<file path="src/rtl/tff_bist_pkg.sv">
// Shared types and constants for the tff_s self-test driver.
package tff_bist_pkg;

    // One stimulus step as driven onto the flip-flop under test.
    typedef struct packed {
        logic rst_n;
        logic pre_n;
        logic t;
    } step_t;

    localparam int NSTEPS = 12;
    localparam int STEP_W = 4;

    // Quiet values on the DUT pins whenever no program is running.
    localparam step_t IDLE_DRIVE = 3'b110;

    // Stimulus program, packed as {rst_n, pre_n, t}.
    localparam step_t STEP_TABLE [NSTEPS] = '{
        3'b010, 3'b110, 3'b111, 3'b110, 3'b111, 3'b111,
        3'b110, 3'b100, 3'b110, 3'b111, 3'b001, 3'b110
    };

    typedef enum logic [1:0] {
        ST_IDLE = 2'd0,
        ST_RUN  = 2'd1,
        ST_DONE = 2'd2
    } state_t;

    // Table lookup that falls back to idle values outside the program.
    function automatic step_t step_at(input logic [STEP_W-1:0] idx);
        if (int'(idx) < NSTEPS) begin
            return STEP_TABLE[idx];
        end
        return IDLE_DRIVE;
    endfunction

endpackage

</file>
<file path="src/rtl/tff_ref_model.sv">
// Golden T flip-flop: reset beats preset beats toggle, advanced only when enabled.
module tff_ref_model
    import tff_bist_pkg::*;
(
    input  logic CLK,
    input  logic rst,
    input  logic en,
    input  logic T,
    input  logic pre_n,
    input  logic rst_n,
    output logic q
);

    // Reference state register, evaluated on the same pin values the DUT sees.
    always_ff @(posedge CLK) begin
        if (rst) begin
            q <= 1'b0;
        end else if (en) begin
            if (!rst_n) begin
                q <= 1'b0;
            end else if (!pre_n) begin
                q <= 1'b1;
            end else begin
                q <= q ^ T;
            end
        end
    end

endmodule

</file>
<file path="src/rtl/tff_bist_driver.sv">
// Self-test driver/checker for a tff_s flip-flop sharing CLK: plays a fixed
// 12-step program, compares DUT Q to a golden model and reports the result.
module tff_bist_driver
    import tff_bist_pkg::*;
#(
    parameter int HOLD  = 4,
    parameter int ERR_W = 4
) (
    input  logic             CLK,
    input  logic             rst,
    input  logic             start,
    output logic             T_o,
    output logic             pre_n_o,
    output logic             rst_n_o,
    input  logic             Q_i,
    output logic             busy,
    output logic             done,
    output logic             pass,
    output logic [ERR_W-1:0] err_cnt,
    output logic [3:0]       first_err_step
);

    localparam int CYC_W = (HOLD > 1) ? $clog2(HOLD) : 1;

    state_t             state;
    state_t             state_nxt;
    logic [STEP_W-1:0]  step;
    logic [CYC_W-1:0]   cyc;
    step_t              drive;
    logic               model_q;
    logic               step_end;
    logic               last_step;
    logic               mismatch;

    assign T_o     = drive.t;
    assign pre_n_o = drive.pre_n;
    assign rst_n_o = drive.rst_n;

    assign step_end  = (cyc == CYC_W'(HOLD - 1));
    assign last_step = (step == STEP_W'(NSTEPS - 1));

    // First cycle of each step is settle time, so sync and async pre/rst DUTs both agree.
    assign mismatch = (state == ST_RUN) && (cyc != '0) && (Q_i != model_q);

    tff_ref_model u_model (
        .CLK   (CLK),
        .rst   (rst),
        .en    (state == ST_RUN),
        .T     (drive.t),
        .pre_n (drive.pre_n),
        .rst_n (drive.rst_n),
        .q     (model_q)
    );

    // FSM state register.
    always_ff @(posedge CLK) begin
        if (rst) begin
            state <= ST_IDLE;
        end else begin
            state <= state_nxt;
        end
    end

    // Next-state decode and status outputs.
    always_comb begin
        // NOTE: every combinational output gets a default first so no path leaves it unassigned (no latch).
        state_nxt = state;
        busy      = 1'b0;
        done      = 1'b0;
        unique case (state)
            ST_IDLE: begin
                if (start) begin
                    state_nxt = ST_RUN;
                end
            end
            ST_RUN: begin
                busy = 1'b1;
                if (step_end && last_step) begin
                    state_nxt = ST_DONE;
                end
            end
            ST_DONE: begin
                done      = 1'b1;
                state_nxt = ST_IDLE;
            end
            default: state_nxt = ST_IDLE;
        endcase
    end

    // Step/cycle counters, registered pin drive, error tally and verdict.
    always_ff @(posedge CLK) begin
        // NOTE: sequential state uses non-blocking assignments so every register samples pre-edge values.
        if (rst) begin
            step           <= '0;
            cyc            <= '0;
            drive          <= IDLE_DRIVE;
            err_cnt        <= '0;
            first_err_step <= '0;
            pass           <= 1'b0;
        end else begin
            case (state)
                ST_IDLE: begin
                    if (start) begin
                        step           <= '0;
                        cyc            <= '0;
                        drive          <= step_at(STEP_W'(0));
                        err_cnt        <= '0;
                        first_err_step <= '0;
                        pass           <= 1'b0;
                    end
                end
                ST_RUN: begin
                    if (mismatch) begin
                        if (!(&err_cnt)) begin
                            err_cnt <= err_cnt + ERR_W'(1);
                        end
                        if (err_cnt == '0) begin
                            first_err_step <= step;
                        end
                    end
                    if (step_end) begin
                        cyc <= '0;
                        if (last_step) begin
                            drive <= IDLE_DRIVE;
                            // Verdict includes a mismatch found on this final checked cycle.
                            pass  <= (err_cnt == '0) && !mismatch;
                        end else begin
                            step  <= step + STEP_W'(1);
                            drive <= step_at(step + STEP_W'(1));
                        end
                    end else begin
                        cyc <= cyc + CYC_W'(1);
                    end
                end
                default: begin
                    drive <= IDLE_DRIVE;
                end
            endcase
        end
    end

endmodule
</file>
<file path="config.mk">
export PLATFORM = ihp-sg13g2
export DESIGN_NAME = tff_bist_driver
export DESIGN_NICKNAME = d
export VERILOG_FILES = /design/src/rtl/tff_bist_pkg.sv /design/src/rtl/tff_ref_model.sv /design/src/rtl/tff_bist_driver.sv
export SDC_FILE = /design/constraint.sdc
export NUM_CORES = 1
export LEC_CHECK = 0
export ABC_AREA = 1
export BUFFER_PORTS_ARGS = -buffer_cell sg13g2_buf_2
export CAP_MARGIN = 20
export CORE_UTILIZATION = 40
export CTS_CLUSTER_DIAMETER = 150
export CTS_CLUSTER_SIZE = 7
export DETAILED_ROUTE_END_ITERATION = 8
export PLACE_DENSITY = 0.7
export SLEW_MARGIN = 20
export SYNTH_ARGS = -nofsm -noshare
export SYNTH_HDL_FRONTEND = slang
export SYNTH_HIERARCHICAL = 1
export SYNTH_SLANG_ARGS = --single-unit
</file>
<file path="constraint.sdc">
create_clock -name CLK -period 1.1 [get_ports CLK]
set_clock_uncertainty 0.05 [all_clocks]
set_input_delay 0.055 -clock CLK [delete_from_list [all_inputs] [get_ports CLK]]
set_output_delay 0.055 -clock CLK [all_outputs]
set_load 0.02 [all_outputs]
</file>
<file path="ihp-sg13g2_excerpts/config.mk">
# Excerpt of ihp-sg13g2/config.mk
# The design's config.mk overrides what is set with ?=.
export DONT_USE_CELLS += \
sg13g2_lgcp_1 \
sg13g2_sighold \
sg13g2_slgcp_1 \
sg13g2_dfrbp_2
export IO_PLACER_V ?= Metal2
export IO_PLACER_H ?= Metal3
export MIN_ROUTING_LAYER    ?= Metal2
export MAX_ROUTING_LAYER    ?= Metal5
</file>
<file path="ihp-sg13g2_excerpts/tech.lef">
# Excerpt of ihp-sg13g2/lef/sg13g2_tech.lef
LAYER Metal2
  TYPE ROUTING ;
  DIRECTION VERTICAL ;
  PITCH 0.48 ;
  WIDTH 0.20 ;
END Metal2
LAYER Metal3
  TYPE ROUTING ;
  DIRECTION HORIZONTAL ;
  PITCH 0.42 ;
  WIDTH 0.20 ;
END Metal3
LAYER Metal4
  TYPE ROUTING ;
  DIRECTION VERTICAL ;
  PITCH 0.48 ;
  WIDTH 0.20 ;
END Metal4
LAYER Metal5
  TYPE ROUTING ;
  DIRECTION HORIZONTAL ;
  PITCH 0.42 ;
  WIDTH 0.20 ;
END Metal5
# Excerpt of ihp-sg13g2/lef/sg13g2_stdcell.lef
SITE CoreSite
  CLASS CORE ;
  SIZE 0.48 BY 3.78 ;
END CoreSite
</file>
<file path="ihp-sg13g2_excerpts/setRC.tcl">
# Excerpt of ihp-sg13g2/setRC.tcl
# Resistance in kohm and capacitance in pF, per um of wire. Final timing uses extracted values instead.
set_layer_rc -layer Metal2 -resistance 2.53519E-03 -capacitance 1.69121E-04
set_layer_rc -layer Metal3 -resistance 1.54329E-03 -capacitance 1.82832E-04
set_layer_rc -layer Metal4 -resistance 6.31424E-04 -capacitance 1.66454E-04
set_layer_rc -layer Metal5 -resistance 6.84051E-04 -capacitance 8.57431E-05
set_wire_rc -signal -resistance 2.07259E-03 -capacitance 1.73072E-04
set_wire_rc -clock -resistance 2.48603E-03 -capacitance 1.44812E-04
</file>
<file path="ihp-sg13g2_excerpts/cells.lib">
/* Excerpt of the cell library that the flow read, with its values unchanged. It holds, for a
   selection of cell families, the type with the most total area after synthesis of the first run.
   Some cells of the worst setup path after synthesis of the first run are included. Some of that
   path's arcs have their delay table, in full. Other cells, attributes and tables are omitted. */
/* ihp-sg13g2/lib/sg13g2_stdcell_typ_1p20V_25C.lib */
library (sg13g2_stdcell_typ_1p20V_25C) {
  delay_model : table_lookup;
  capacitive_load_unit (1,pf);
  leakage_power_unit : "1pW";
  time_unit : "1ns";
  voltage_unit : "1V";
  nom_temperature : 25;
  nom_voltage : 1.2;
  operating_conditions (sg13g2_stdcell_typ_1p20V_25C) {
    process : 1;
    temperature : 25;
    voltage : 1.2;
  }
  lu_table_template (TIMING_DELAY_7x7ds1) {
    variable_1 : input_net_transition;
    variable_2 : total_output_net_capacitance;
  }
  cell (sg13g2_dfrbpq_1) {
    area : 48.9888;
    cell_leakage_power : 510.516;
    pin (Q) {
      direction : "output";
      function : "IQ";
      timing () {
        related_pin : "CLK";
        timing_sense : non_unate;
        timing_type : rising_edge;
        cell_fall (TIMING_DELAY_7x7ds1) {
          index_1 ("0.0186, 0.0966, 0.174, 0.3294, 0.6408, 1.263, 2.5074");
          index_2 ("0.001, 0.0234, 0.039, 0.0648, 0.108, 0.18, 0.3");
          values ( \
            "0.154285, 0.209118, 0.243731, 0.300859, 0.396453, 0.555453, 0.820278", \
            "0.191894, 0.246853, 0.281603, 0.338701, 0.434144, 0.593605, 0.857955", \
            "0.217177, 0.272107, 0.306819, 0.363899, 0.459339, 0.618299, 0.883161", \
            "0.253708, 0.308658, 0.343414, 0.400468, 0.495945, 0.654813, 0.919667", \
            "0.304544, 0.359502, 0.394272, 0.451322, 0.546755, 0.705678, 0.97054", \
            "0.373717, 0.428682, 0.463415, 0.520528, 0.615938, 0.774976, 1.03977", \
            "0.460282, 0.51517, 0.549932, 0.607023, 0.702482, 0.861511, 1.12629" \
          );
        }
      }
    }
    pin (CLK) {
      direction : "input";
      capacitance : 0.00276968;
    }
    pin (D) {
      direction : "input";
      capacitance : 0.00141962;
    }
    pin (RESET_B) {
      direction : "input";
      capacitance : 0.00508666;
    }
    ff (IQ,IQN) {
      clear : "RESET_B'";
      clocked_on : "CLK";
      next_state : "D";
    }
  }
  cell (sg13g2_nand2_1) {
    area : 7.2576;
    cell_leakage_power : 81.2456;
    pin (Y) {
      direction : "output";
      function : "!(A*B)";
    }
    pin (A) {
      direction : "input";
      capacitance : 0.00288593;
    }
    pin (B) {
      direction : "input";
      capacitance : 0.00297812;
    }
  }
  cell (sg13g2_nand3_1) {
    area : 9.072;
    pin (Y) {
      direction : "output";
      function : "!(A*B*C)";
      timing () {
        related_pin : "A";
        timing_sense : negative_unate;
        timing_type : combinational;
        cell_fall (TIMING_DELAY_7x7ds1) {
          index_1 ("0.0186, 0.0966, 0.174, 0.3294, 0.6408, 1.263, 2.5074");
          index_2 ("0.001, 0.0234, 0.039, 0.0648, 0.108, 0.18, 0.3");
          values ( \
            "0.0439296, 0.180243, 0.273306, 0.426913, 0.684112, 1.11264, 1.82685", \
            "0.0694206, 0.217081, 0.310674, 0.464647, 0.722055, 1.15111, 1.86538", \
            "0.0856332, 0.252329, 0.347774, 0.502035, 0.759518, 1.18809, 1.90242", \
            "0.108146, 0.311207, 0.416124, 0.575859, 0.834069, 1.2623, 1.97746", \
            "0.140848, 0.401689, 0.527262, 0.708536, 0.98259, 1.41476, 2.12781", \
            "0.187646, 0.531913, 0.692326, 0.915855, 1.23504, 1.70455, 2.43509", \
            "0.254861, 0.712685, 0.926169, 1.21319, 1.61689, 2.17871, 2.99382" \
          );
        }
      }
    }
    pin (A) {
      direction : "input";
      capacitance : 0.00287977;
    }
    pin (B) {
      direction : "input";
      capacitance : 0.00300949;
    }
    pin (C) {
      direction : "input";
      capacitance : 0.00297917;
    }
  }
  cell (sg13g2_nor2_1) {
    area : 7.2576;
    cell_leakage_power : 82.9235;
    pin (Y) {
      direction : "output";
      function : "!(A+B)";
    }
    pin (A) {
      direction : "input";
      capacitance : 0.00304068;
    }
    pin (B) {
      direction : "input";
      capacitance : 0.00291906;
    }
  }
}
</file>
# Word-level counts from Yosys, hierarchy flattened
# Memory sizes are Yosys's and may differ from the RTL's.
# Index checks and enable logic that the tools add are counted.
[word_totals]
register_bits = 21
input_bits = 4
latch_bits = 0
elab_cells = 85
rom_bits = 48
out_inout_bits = 14
mem_bits_rw = 0
mem_count = 1
[classes]
n_addsub = 3
bitwise_logic = 2
mul = 0
reduce_logical = 17
order_cmp = 2
div_mod_pow = 0
n_mux = 37
shifts = 0
n_eq_ne = 13
[memory_table]
columns = ["name", "words", "word_bits", "rd", "rd_clocked_by_memory_dff", "write_ports", "line_no", "source"]
rows = [
  ["(no name shown)", 16, 3, 1, 0, 0, "tff_bist_pkg.sv:32", "return STEP_TABLE[idx];"],
]
[op_table]
columns = ["op", "count"]
rows = [
  ["two-way mux 4 bit", 7],
  ["one-hot mux 4 bit (2 select lines)", 3],
  ["two-way mux 3 bit", 7],
  ["AND reduction 4 bit", 5],
  ["inequality test 2 bit, second input constant", 8],
  ["two-way mux 1 bit", 12],
  ["adder 4 x 1 -> 4 bit, second input constant", 2],
  ["two-way mux 2 bit", 4],
  ["one-hot mux 2 bit (2 select lines)", 2],
  ["one-hot mux 3 bit (2 select lines)", 1],
  ["AND reduction 2 bit", 3],
  ["greater-or-equal comparator 5 bit, second input constant", 1],
  ["NOT 4 -> 5 bit", 1],
  ["equality test 2 bit, second input constant", 2],
  ["equality test 4 bit, second input constant", 1],
  ["logical AND 1 bit", 4],
  ["zero test 4 bit", 1],
  ["less-than comparator 4 bit, second input constant", 1],
  ["nonzero test 2 bit", 2],
  ["adder 2 x 1 -> 2 bit, second input constant", 1],
  ["equality test 2 x 1 -> 1 bit, second input constant", 1],
  ["zero test 2 bit", 1],
  ["one-hot mux 1 bit (2 select lines)", 1],
  ["zero test 1 bit", 1],
  ["other kinds (2)", 2],
]

# Depth between registers and ports, before layout
# Gate-level depths: netlist of the first run.
[logic_depth]
depth_word = 11
ltp_mapped = 9
ltp_nobuf = 9

# Modules after synthesis
# Netlist of the first run, hierarchy kept.
[by_module_without_submodules]
columns = ["mod", "seq_area_each_um2", "n_inst", "area_per_inst_um2", "cells_each"]
rows = [
  ["tff_bist_driver", 979.8, 1, 2177.3, 161],
  ["tff_ref_model", 49.0, 1, 170.6, 13],
]

# Least setup slack after synthesis of the first run
# No wires, ideal clock.
[synth_timing]
path_kind = "flip-flop to flip-flop"
from = "register state[1]"
to = "register first_err_step[0]"
path_stages_with_launch = 8
t_arrival_ps = 799
setup_ps = 119
path_slack_ps = 132
cell_sequence = "dfrbpq_1 -> nor2_2 -> buf_8 -> nand3_1 -> nand2_2 -> nand3_1 -> nand2_1 -> nor2_1"
[synth_between]
elab_chain_cells = 5
[synth_rtl]
columns = ["element", "line_no", "source"]
rows = [
  ["from (decl)", "tff_bist_driver.sv:25", "state_t state;"],
  ["from (signal assigned)", "tff_bist_driver.sv:60", "state <= state_nxt;"],
  ["equality test 2 x 1 -> 1 bit", "tff_bist_driver.sv:43, tff_bist_driver.sv:101", ""],
  ["logical AND 1 bit (2 in a row)", "tff_bist_driver.sv:43", "assign mismatch = (state == ST_RUN) && (cyc != '0) && (Q_i != model_q);"],
  ["inequality test 2 bit (no source line)", "n/a", ""],
  ["AND reduction 4 bit (no source line)", "n/a", ""],
  ["to (signal assigned)", "tff_bist_driver.sv:118", "first_err_step <= step;"],
  ["to (decl)", "tff_bist_driver.sv:20", "output logic [3:0] first_err_step"],
]
# Parallel ways exist; a longest one is shown, timed or not.
# A chain may end at the register's enable or synchronous reset.

# Worst setup path after layout of the first run
[layout_timing]
from = "register step[2]"
to = "register pass"
[layout_between]
elab_chain_cells = 3
[layout_rtl]
columns = ["element", "line_no", "source"]
rows = [
  ["from (decl)", "tff_bist_driver.sv:27", "logic [STEP_W-1:0] step;"],
  ["from (signal assigned)", "tff_bist_driver.sv:128", "step <= step + STEP_W'(1);"],
  ["equality test 4 bit", "tff_bist_driver.sv:40", "assign last_step = (step == STEP_W'(NSTEPS - 1));"],
  ["inequality test 2 bit (no source line)", "n/a", ""],
  ["AND reduction 4 bit (no source line)", "n/a", ""],
  ["to (signal assigned)", "tff_bist_driver.sv:126", "pass <= (err_cnt == '0) && !mismatch;"],
  ["to (decl)", "tff_bist_driver.sv:18", "output logic pass,"],
]
# No other way between the ends.

# Use of the excerpt's cells after synthesis of the first run
[synth_cell_usage]
columns = ["cell", "count", "total_area_um2"]
rows = [
  ["dfrbpq_1", 21, 1028.8],
  ["nand2_1", 41, 297.6],
  ["nor2_1", 22, 159.7],
  ["nand3_1", 16, 145.2],
  ["other types (22)", 74, 716.7],
  ["all cells", 174, 2347.8],
]

# Slew, load and delay along the worst setup path after synthesis of the first run
# No wires, ideal clock.
[synth_path_start]
path_kind = "flip-flop to flip-flop"
launch_clk_at_ns = 0.0000
[synth_path_arcs]
columns = ["cell", "pins", "edge_in_out", "input_slew_ns", "fanout", "output_load_pF", "arc_delay_ns", "t_out_ns"]
rows = [
  ["dfrbpq_1", "CLK->Q", "rise->fall", 0.0000, 4, 0.0338, 0.2231, 0.2231],
  ["nor2_2", "A->Y", "fall->rise", 0.1095, 4, 0.0177, 0.1214, 0.3445],
  ["buf_8", "A->X", "rise->rise", 0.0964, 12, 0.0623, 0.1179, 0.4624],
  ["nand3_1", "C->Y", "rise->fall", 0.0468, 2, 0.0084, 0.1115, 0.5739],
  ["nand2_2", "A->Y", "fall->rise", 0.1014, 8, 0.0236, 0.0849, 0.6588],
  ["nand3_1", "A->Y", "rise->fall", 0.0725, 1, 0.0028, 0.0734, 0.7322],
  ["nand2_1", "A->Y", "fall->rise", 0.0578, 1, 0.0030, 0.0399, 0.7722],
  ["nor2_1", "B->Y", "rise->fall", 0.0311, 1, 0.0014, 0.0264, 0.7986],
]
[synth_capture]
t_arrival_ns = 0.7986
required_time_ns = 0.9307
path_slack_ns = 0.1321

==> flow_results.org, run 1 <==
** Setup path
- The critical path contains buffers and inverters numbering 2 combined.
- Cells along the critical path :: inv_2 -> nand2_1 -> o21ai_1 -> buf_1 -> a21oi_1 -> nor3_1
- The worst register-to-register path begins at step[2]$_SDFFE_PP0P_.
- For the worst setup path, the data arrival time is approximately 1000 ps.
- Cell with the biggest individual delay on the critical path :: dfrbpq_1
- Crit-path max cell delay :: ~210 ps
- The critical path in this run is classified as register to register.
- Broken down by cell family, the worst path's largest delay share belongs to compound AO/OA/AOI/OAI gates.
- For flop-to-flop paths, the worst setup slack is approximately 95 ps.
- Destination of the worst register-to-register timing path :: pass$_SDFFE_PP0P_
- Required time of the critical path :: between 1000 and 1500 ps
- Critical Path Sink Type :: register
- Startpoint types :: register
- Of all nets on the critical path, the largest fanout is 4.
- Counting cells, the worst reg-to-reg path comes to 6.

** Min path
- The worst hold path was traced through 4 stages.
- Tightest Hold Check Type :: input port to register
- The path with the worst hold slack has its endpoint at cyc[0]$_SDFFE_PP0P_.
- In this run the most critical hold path is launched from start.

** Clocking
- Clock-pin slew was measured on the worst setup and hold paths at around 50 ps.
- The clock passes through at most 2 buffers.
- Inserted Clock Buffers :: 5
- Clock tree from TritonCTS :: built
- CTS Root Cell :: buf_4
- Insertion delay of the later-clocked pin in the worst-skew pair :: around 190 ps
- The H-tree generated during clock tree synthesis spans 2 levels.
- The clock drives 21 sinks.

** Die
- The die is between 100 and 150 µm tall.
- Die Wd :: roughly 110 µm
- # Taps :: 0
- # rows :: 19
- The core region is approximately 5500 µm².
- In this run the count of I/O pins placed on the die edge is 18.
- For this configuration, the core starts out at a cell density of 0.428.
- The die covers 12500 µm².

** Placement
- In this run the cell area measured after placement is ~2700 µm².
- Setup Slack @ Placement :: 7.95 ps
- The congestion estimate from routability-driven global placement came to between 0.4 and 0.5.
- Port buffering added 17 buffers.
- Detail Placement HPWL :: about 3200 µm

** Routing
- Final routed wirelength across all metal layers :: roughly 4000 µm
- After detailed routing, the number of vias per cell comes to 5.15.
- Violation count after the first detailed-route iteration :: just under 100
- Total number of vias :: 1200
- Number of detailed-route iterations in the first pass :: 4
- After detailed routing, the number of remaining DRC violations is 0.
- Final ANT Viol Nets :: 0
- Drt wl/cell :: between 15 and 20 µm

** Power
- Sequential fraction of design power :: 0.631
- For this design the total switching power over the nets is 384 µW.
- Of the total power, the share spent switching nets is 0.215.
- Static Leak :: 170 nW
- Of the total power, combinational logic draws 0.172.
- Clock share of power :: 0.197
- Cell Pwr Density :: about 620 nW/µm²
- Total design power :: about 1.8 mW
- Worst-case vdd ir drop :: 5.20 mV
- Cell-internal power :: around 1.4 mW

** STA
- Number of max-fanout violations in the final report :: 0
- Post-layout min period :: about 1000 ps
- In the finished design, the share of the clock period the worst path needs comes to 0.913.
- Setup slack closes at around 95 ps.
- Measured against its own limit, the worst slew margin works out to 0.917.
- Final setup fails :: 0
- For the pin with the worst max-slew slack, the measured transition is 209 ps.
- Hold slack final :: between 150 and 200 ps
- Static timing analysis puts the maximum clock frequency at about 1000 MHz.
- Final number of hold-violating endpoints :: 0
- The number of pins with negative max-slew slack in the final report was 0.

** GRT
- In this run the most used layer during global routing was Metal2.
- Across every metal layer, demand over resource in global routing totals 0.0476.
- The number of antenna violations at the first check in global routing came to 0.
- Summed over all layers, the global routing overflow is 0.
- For this run, global-route usage on Metal4 was measured as 0.
- For this run, global-route usage on Metal2 was measured as 0.120.
- Entering global routing, the biggest net connects 9 pins.
- In the global route stage, Metal3 resource usage came out at 0.0757.
- The first global-routing pass estimated 6680 µm of wire.
- The number of global-route vias before repair came to 1156.

** Yosys
- For this run, the leading register cell type out of synthesis is dfrbpq_1.
- Xor/xnor cell area share of the yosys netlist :: 0.00618
- The biggest area contributor in the post-synthesis netlist is dfrbpq_1.
- The Yosys step of the flow raised 4 warnings.
- Fraction of the mapped netlist area in simple logic gates :: 0.400
- In this run the cell area of the synthesized design comes to roughly 2300 µm².
- Of the post-synthesis cell area, the dominant cell type holds 0.438.
- Synthesis instantiated 26 different standard cells from the library.
- After synthesis, the cell types taking the most area are dfrbpq_1 (44%), nand2_1 (13%), nor2_1 (6.8%), nand3_1 (6.2%), a21oi_1 (5.8%).
- Number of storage elements in the synthesis netlist :: 21
- Of the synthesized area, sequential elements account for 0.438.
- Post-synthesis instance total :: ~170
- Most repeated cell in the gate-level netlist after synthesis :: nand2_1
- List of most frequent post-synthesis cells :: nand2_1 (41), nor2_1 (22), dfrbpq_1 (21)
- Synthesized area divided by synthesized cell count :: ~13 µm²
- By area, the combinational part of the netlist is dominated by simple AND/OR/NAND/NOR gates.
- Multiplexer share of the synthesized area :: 0
- Post-synthesis compound-gate area fraction :: 0.0796

** Cells and area
- Diodes inserted :: 0
- Nets :: 236
- Area added between synthesis and finish :: 22.6%
- Final core area utilization :: 0.525
- Layout cell share with drive strength beyond 1 :: 0.227
- Final instance area :: ~2900 µm²

** Job
- Reported max-cap violation count :: 0

** Run status
- Outcome :: finished, final reports clean
==> worst reg2reg max path, stage by stage (launching register included) <==
cell	delay (ps)
dfrbpq_1	210
inv_2	60
nand2_1	70
o21ai_1	200
buf_1	120
a21oi_1	60
nor3_1	100
==> metrics by stage <==
step / TNS (ps) / cells
after detailed placement: 0 / 218
after CTS: 0 / 228
final: 0 / 233
after floorplan: 0 / 193
after global routing: -6.12 / 233
after global placement: 0 / 218
==> worst max-delay path by stage <==
stage / from / endpoint / cells after the start
after floorplan: state[1]$_SDFFE_PP0P_ / first_err_step[0]$_SDFFE_PP0P_ / 7
after global placement: state[1]$_SDFFE_PP0P_ / step[2]$_SDFFE_PP0P_ / 7
after detailed placement: state[1]$_SDFFE_PP0P_ / step[1]$_SDFFE_PP0P_ / 7
after CTS: state[0]$_SDFFE_PP0P_ / step[2]$_SDFFE_PP0P_ / 7
after global routing: state[0]$_SDFFE_PP0P_ / pre_n_o$_SDFFE_PP1P_ / 8
final: step[2]$_SDFFE_PP0P_ / pass$_SDFFE_PP0P_ / 6
==> cell families (layout without fill, tap and decap cells) <==
family          count (synthesis)  in the layout
buf+inv                        18             58
other cells                     2             21
simple gates                  112            112
flops                          21             21
xor+xnor                        1              1
compound gates                 20             20
==> cell type report <==
type                       instances  area, µm²
clock buffer                       5       72.6
clock inverter                     3       16.3
fill                             355       2600
inverter                          14        103
multi-input combinational        133       1150
sequential                        21       1030
tie                               21        152
timing repair buffer              36        354
==> cells in the final DEF (no fill, tap or decap), drive strengths merged, types with 5 or more instances in the layout <==
| cell type | instances |
|---|---|
| a21oi | 16 |
| buf | 40 |
| dfrbpq | 21 |
| inv | 17 |
| nand2 | 52 |
| nand2b | 5 |
| nand3 | 16 |
| nor2 | 24 |
| nor3 | 7 |
| tiehi | 21 |
==> power by group through the flow <==
stage / clock [mW] / combinational (mW) / sequential (mW)
6_report: 0.351 / 0.307 / 1.13
5_1_grt: 0.402 / 0.342 / 1.13
4_1_cts: 0.361 / 0.294 / 1.13
3_5_place_dp: 0 / 0.286 / 1.14
3_3_place_gp: 0 / 0.286 / 1.14
2_1_floorplan: 0 / 0.180 / 1.15
==> layer usage <==
| metal | part of all wire | wire [µm] | vias to the layer above |
|---|---|---|---|
| Metal1 | - | - | 672 |
| Metal2 | 0.53 | 2140 | 504 |
| Metal3 | 0.43 | 1740 | 24 |
| Metal4 | 0.038 | 153 | 0 |
| Metal5 | 0 | 0 | - |
==> sequential cells by signal (all words and copies together) (netlist names) <==
signal	count
T_o	1
err_cnt	4
first_err_step	4
state	2
pass	1
cyc	2
rst_n_o	1
pre_n_o	1
u_model/q	1
step	4
==> timing repair <==
item	in CTS	in global routing
setup buffers	1	5
hold buffers	1	0
endpoints found under the hold margin	1	0
resized for setup	2	6
endpoints found under the setup margin	3	17
pin swaps	0	3
(Power assumes the default switching activity.)
==> run 2, diff against run 1 <==
Settings changed: CORE_MARGIN from default to 24, REMOVE_ABC_BUFFERS from default to 1.
==> run 2 against run 1 <==
First-iteration DRC count shrank 63%. Count of clock-buffer cells in the layout is the same. Global-route usage shrank 1.3 points. Cell area grew 1.2%. Worst hold slack lost 7.0 ps. Register-to-register slack lost 30 ps. Largest power group unchanged. Critical endpoint is now step[0]$_SDFFE_PP0P_. Sequential power is essentially flat.
==> flow_results.org, run 2 (synthesis results as in run 1) <==
** Setup path
- Startpoint types :: register (unchanged)
- The library cell contributing the largest single delay on the critical path is dfrbpq_2 (was dfrbpq_1).
- Cells along the critical path :: buf_1 -> nand2_2 -> nor2_1 -> nor2_2 -> nand2_1 -> nand2_1 -> a21oi_1 (was inv_2 -> nand2_1 -> o21ai_1 -> buf_1 -> a21oi_1 -> nor3_1)
- Required time of the critical path :: 1100 ps (was 1110 ps)
- Critical setup path kind :: register to register (unchanged)
- Family of cells with the greatest summed delay on the critical path :: simple AND/OR/NAND/NOR gates (was compound AO/OA/AOI/OAI gates)
- Cell type with the highest occurrence count on the critical path :: nand2_1
- Total buffers and inverters traversed by the critical path :: 1 (was 2)
- Arrival time reported for the critical path endpoint :: 1040 ps (was 1010 ps)
- Worst-path fanout max :: 5 (was 4)
- The number of cells on the worst reg-to-reg path was 7 (was 6).
- The endpoint class of the critical path is a register (unchanged).
- Crit-path max cell delay :: 210 ps (about the same)
- Stages on worst setup path :: 7 (was 6)

** Routing
- The amount of wire on Metal3 after detailed routing is 1710 µm (was 1740 µm).
- Via count normalized by instance count :: 5.08 (was 5.15)
- Total number of vias :: 1200 (unchanged)
- Violation count after the first detailed-route iteration :: 36 (was 98)
- The highest metal layer used by the detailed router is Metal4 (unchanged).
- Final ANT Viol Nets :: 0 (unchanged)
- Number of design rule violations left after detail routing :: 0 (unchanged)
- Number of detailed-route iterations in the first pass :: 4 (unchanged)
- The mean routed wirelength per cell is 17.0 µm (was 17.3 µm).
- The total length of routed wires came to 4020 µm (was 4030 µm).
- The routed length on Metal2 was 2290 µm (was 2140 µm).
- Metal4 routed WL :: 23 µm (was 153 µm)

** Clocking
- The total clock buffers created by CTS was 5 (unchanged).
- The count of H-tree levels built during CTS is 2 (unchanged).
- The clock latency at the later pin of the worst-skew pair came to 190 ps (about the same).
- Clock tree from TritonCTS :: built (unchanged)
- The clock edge transition at the registers on the reported setup and hold paths was 40 ps (was 50 ps).
- Maximum count of clock buffers along a single path :: 2 (unchanged)
- The number of sinks handled by clock tree synthesis came to 21 (unchanged).
- CTS Root Cell :: buf_4 (unchanged)

** Job
- The max capacitance violation total was 0 (unchanged).

** Die
- The total die area was 15500 µm² (was 12500 µm²).
- Core region area :: 5480 µm² (unchanged)
- The count of boundary I/O pins came to 18 (unchanged).
- The die height came to 125 µm (was 112 µm).
- The floorplan die width came to 125 µm (was 112 µm).
- The starting utilization of the core area was 0.428 (unchanged).
- The inserted tap cell count came to 0 (unchanged).
- # rows :: 19 (unchanged)

** GRT
- The wire length of the first global-routing pass came to 6280 µm (was 6680 µm).
- Antenna violations before repair :: 0 (unchanged)
- Vias in the first global route :: 1126 (was 1156)
- The leftover overflow at the end of global routing is 0 (unchanged).
- Global router's overall resource usage :: 0.0351 (was 0.0476)
- The largest net degree at the start of global routing was 9 (unchanged).

** Cells and area
- Post-layout instance count excluding filler cells :: 236 (was 233)
- The layout cell share with drive strength beyond 1 came to 0.229 (was 0.227).
- Diodes inserted :: 0 (unchanged)
- Highest-count cells in the layout ignoring fill and taps :: nand2_1 (41), tiehi (21), nor2_1 (21), buf_2 (20), dfrbpq_1 (19) (was nand2_1 (40), tiehi (21), nor2_1 (21), buf_2 (19), dfrbpq_1 (18))
- The net total in the final layout is 239 (was 236).
- The most common cell after layout, fill and taps aside was nand2_1 (unchanged).
- Layout filler cell count :: 338 (was 355)
- The area added between synthesis and finish came to 24.1% (was 22.6%).
- Largest registers :: err_cnt x4, first_err_step x4, step x4 (unchanged)

** Min path
- The class of the worst hold path is input port to register (unchanged).
- Number of cells on the worst hold path :: 4 (unchanged)

** STA
- Number of max-fanout violations in the final report :: 0 (unchanged)
- Tightest slew margin relative to the limit :: 0.906 (was 0.917)
- Period utilization :: 0.942 (was 0.913)
- Max Fclk :: 965 MHz (was 995 MHz)
- The actual transition at the worst max-transition pin came to 236 ps (was 209 ps).
- Final number of hold-violating endpoints :: 0 (unchanged)
- Final setup fails :: 0 (unchanged)
- The final critical delay including setup and external delays was 1040 ps (was 1000 ps).
- Final max-slew violation count :: 0 (unchanged)

** Power
- The power per unit of standard cell area is 614 nW/µm² (was 620 nW/µm²).
- The worst vdd rail ir drop was 5.05 mV (was 5.20 mV).
- Total design power :: 1.79 mW (about the same)
- Static Leak :: 171 nW (was 170 nW)

** Placement
- # placed instances :: 221 (was 218)
- The number of buffers inserted by port buffering was 17 (unchanged).
- The placed wire-length estimate is 3100 µm (was 3180 µm).
- The placer congestion estimate is 0.490 (was 0.484).

** Run status
- Outcome: finished, final reports clean (unchanged).
==> run 2: path summary, 6_finish.rpt <==
check | endpoint | start | slack, ps
worst min register to register | first_err_step[0]$_SDFFE_PP0P_ | first_err_step[0]$_SDFFE_PP0P_ | 240
worst max-delay path | step[0]$_SDFFE_PP0P_ | state[0]$_SDFFE_PP0P_ | 60
worst max register to register | step[0]$_SDFFE_PP0P_ | state[0]$_SDFFE_PP0P_ | 60
worst min-delay path | cyc[0]$_SDFFE_PP0P_ | start | 160
==> run 2: report_power, final <==
| part | internal [mW] | switching (mW) |
|---|---|---|
| registers | 1.09 | 0.0276 |
| clock network | 0.176 | 0.177 |
| logic | 0.131 | 0.183 |
==> run 2: routing by layer <==
metal	up-vias	global-route usage
Metal1	676	-
Metal2	518	0.0878
Metal3	6	0.0563
Metal4	0	0
Metal5	-	0
==> run 2: cell type report <==
| type | count | area (µm²) | share of cell area |
|---|---|---|---|
| clock buffer | 5 | 72.6 | 0.0249 |
| tie | 21 | 152 | 0.0523 |
| clock inverter | 3 | 16.3 | 0.00560 |
| timing repair buffer | 39 | 385 | 0.132 |
| multi-input combinational | 133 | 1150 | 0.396 |
| inverter | 14 | 102 | 0.0349 |
| sequential | 21 | 1030 | 0.354 |
==> run 2: worst register-to-register path: cells and delay by family (launching register included) <==
| kind | cells | stage delay, ps |
|---|---|---|
| and+or+nand+nor | 5 | 450 |
| DFF | 1 | 210 |
| AOI/OAI and AO/OA | 1 | 100 |
| buffers and inverters | 1 | 90 |
==> run 2: per-stage QoR <==
step | setup WS [ps] | util | TNS, ps | area (µm²) | hold slack, ps
global placement | 11.2 | 0.495 | 0 | 2710 | 200
CTS | 13.7 | 0.515 | 0 | 2820 | 147
finish | 63.5 | 0.532 | 0 | 2910 | 164
detailed placement | 5.50 | 0.495 | 0 | 2710 | 199
global route | -47.1 | 0.532 | -47.1 | 2910 | 173
floorplan | -0.605 | - | -0.605 | 2420 | 54.9
==> run 2: repair_timing <==
action                     4_1_cts  5_1_grt
hold endpoints to repair         1        0
pin swaps                        0        4
setup buffers                    0        6
setup endpoints to repair        1       16
gates resized for setup          1        5
hold buffers                     1        0
==> run 3, diff against run 2 <==
Settings changed: RECOVER_POWER from default to 50.
==> run 3 against run 2 <==
Combinational power shrank 3%. Global-route usage is the same. Setup slack gained 1.4 ps. Fmax grew 0.13%. Utilization shrank 0.43 points. Worst hold slack lost 0.57 ps. Cell count is the same. Via count grew 0.17%. Critical path depth is the same. Total power shrank 0.47%. Sequential cell count is the same. Register-to-register slack is essentially flat. Critical path type unchanged. Largest cell class unchanged. Highest routed layer unchanged.
==> flow_results.org, run 3 (synthesis results as in run 1) <==
** Run status
- Outcome :: finished, final reports clean (unchanged)

** Setup path
- The endpoint class of the critical path is a register (unchanged).
- Startpoint types :: register (unchanged)
- Worst-path fanout max :: 5 (unchanged)
- The worst reg2reg path startpoint was state[0]$_SDFFE_PP0P_ (unchanged).
- Required time of the critical path :: 1100 ps (about the same)
- Critical setup path kind :: register to register (unchanged)
- Arrival time reported for the critical path endpoint :: 1040 ps (about the same)
- Worst setup startpoint :: state[0]$_SDFFE_PP0P_ (unchanged)

** STA
- Period utilization :: 0.941 (was 0.942)
- Setup slack of the critical path after layout :: 64.9 ps (was 63.5 ps)
- Hold slack final :: 163 ps (was 164 ps)
- Final number of hold-violating endpoints :: 0 (unchanged)
- Post-layout min period :: 1040 ps (about the same)
- Number of max-fanout violations in the final report :: 0 (unchanged)
- The remaining max-slew budget at the tightest pin is 0.906 (unchanged).
- The number of pins with negative max-slew slack in the final report came to 0 (unchanged).
- Max Fclk :: 966 MHz (was 965 MHz)
- Slew at the pin closest to its max-slew limit :: 236 ps (about the same)
- The final count of negative-setup-slack endpoints is 0 (unchanged).

** GRT
- The largest net degree at the start of global routing was 9 (unchanged).
- The global-route usage over all layers came to 0.0351 (unchanged).
- Global-route wire length before repair :: 6280 µm (unchanged)
- The number of antenna violations at the first check in global routing was 0 (unchanged).
- Gr ovfl total :: 0 (unchanged)
- Vias in the first global route :: 1126 (unchanged)

** Routing
- Number of detailed-route iterations in the first pass :: 4 (unchanged)
- The via total after detailed routing came to 1202 (was 1200).
- Number of design rule violations left after detail routing :: 0 (unchanged)
- The violation count after the first detailed-routing iteration is 33 (was 36).
- Final ANT Viol Nets :: 0 (unchanged)
- The mean routed wirelength per cell is 17.0 µm (about the same).
- Via count normalized by instance count :: 5.09 (was 5.08)
- The total length of routed wires was 4010 µm (was 4020 µm).

** Clocking
- The count of H-tree levels built during CTS was 2 (unchanged).
- TritonCTS Sinks :: 21 (unchanged)
- The clock tree from TritonCTS was built (unchanged).
- Inserted Clock Buffers :: 5 (unchanged)
- CTS Root Cell :: buf_4 (unchanged)
- Maximum count of clock buffers along a single path :: 2 (unchanged)
- Clock-pin slew reported for the worst setup and hold paths after clock tree synthesis :: 40 ps (about the same)
- The clock latency at the later pin of the worst-skew pair came to 190 ps (about the same).

** Cells and area
- The final cell count without fillers was 236 (unchanged).
- Layout cell share with drive strength beyond 1 :: 0.174 (was 0.229)
- Final core area utilization :: 0.527 (was 0.532)
- The layout filler cell count was 344 (was 338).
- Highest-count cells in the layout ignoring fill and taps: nand2_1 (41), buf_1 (27), tiehi (21), nor2_1 (21), dfrbpq_1 (19) (was nand2_1 (41), tiehi (21), nor2_1 (21), buf_2 (20), dfrbpq_1 (19)).
- The most common cell after layout, fill and taps aside is nand2_1 (unchanged).
- The net total in the final layout was 239 (unchanged).
- Largest registers :: err_cnt x4, first_err_step x4, step x4 (unchanged)
- The number of diodes came to 0 (unchanged).
- Area added between synthesis and finish :: 23.1% (was 24.1%)

** Power
- The power per unit of standard cell area was 616 nW/µm² (was 614 nW/µm²).
- Worst-case vdd ir drop :: 5.04 mV (was 5.05 mV)
- Static Leak :: 170 nW (was 171 nW)
- Total design power :: 1.78 mW (was 1.79 mW)

** Placement
- The number of buffers inserted by port buffering was 17 (unchanged).
- The placer congestion estimate came to 0.490 (unchanged).
- Detail Placement HPWL :: 3100 µm (unchanged)
- Setup Slack @ Placement :: 5.50 ps (unchanged)
- The number of placed instances, taps included is 221 (unchanged).

** Die
- The starting utilization of the core area came to 0.428 (unchanged).
- The die height was 125 µm (unchanged).
- The count of boundary I/O pins came to 18 (unchanged).
- # Taps :: 0 (unchanged)
- The area of the core region was 5480 µm² (unchanged).
- The floorplan die width was 125 µm (unchanged).
- # rows :: 19 (unchanged)
- The total die area is 15500 µm² (unchanged).

** Job
- Reported max-cap violation count :: 0 (unchanged)

** Min path
- The class of the worst hold path is input port to register (unchanged).
- The hold path startpoint was start (unchanged).
## run 3: final cells by class
type,count,area (µm²),area share
Clock buffer,5,72.6,0.0251
Clock inverter,3,16.3,0.00565
Inverter,14,102,0.0352
Multi-Input combinational cell,133,1150,0.399
Sequential cell,21,1030,0.357
Tie cell,21,152,0.0527
Timing Repair Buffer,39,361,0.125
## run 3: through the flow
stage | setup TNS [ps] | area [µm²]
after global placement | 0 | 2710
after global routing | -47.1 | 2890
after floorplan | -0.605 | 2420
final | 0 | 2890
after detailed placement | 0 | 2710
after CTS | 0 | 2820
## run 3: timing repair
item                                    CTS  global route
hold buffers                              1             0
endpoints found under the setup margin    1            16
pin swaps                                 0             4
hold endpoints to repair                  1             0
gates resized for setup                   1             5
setup buffers                             0             6
## run 3: critical path, cell delays in order, from the launching register on
cell	delay, ps
dfrbpq_2	210
buf_1	90
nand2_2	90
nor2_1	110
nor2_2	90
nand2_1	90
nand2_1	70
a21oi_1	100
## run 3: layer usage
| layer | routed length (µm) | share of wire | track usage | up-vias |
|---|---|---|---|---|
| Metal5 | 0 | 0 | 0 | - |
| Metal4 | 23 | 0.0057 | 0 | 0 |
| Metal3 | 1700 | 0.42 | 0.0563 | 6 |
| Metal2 | 2280 | 0.57 | 0.0878 | 520 |
| Metal1 | - | - | - | 676 |
## run 3: power breakdown
group	switching [mW]	internal (mW)	total [mW]
Combinational	0.182	0.124	0.306
Sequential	0.0271	1.09	1.12
Clock	0.177	0.176	0.353
## run 3: final timing paths
check                                    to  slack, ps  depth (start not counted)
min                     cyc[0]$_SDFFE_PP0P_        160                          4
max                    step[0]$_SDFFE_PP0P_         60                          7
min reg2reg  first_err_step[0]$_SDFFE_PP0P_        240                          2
max reg2reg            step[0]$_SDFFE_PP0P_         60                          7
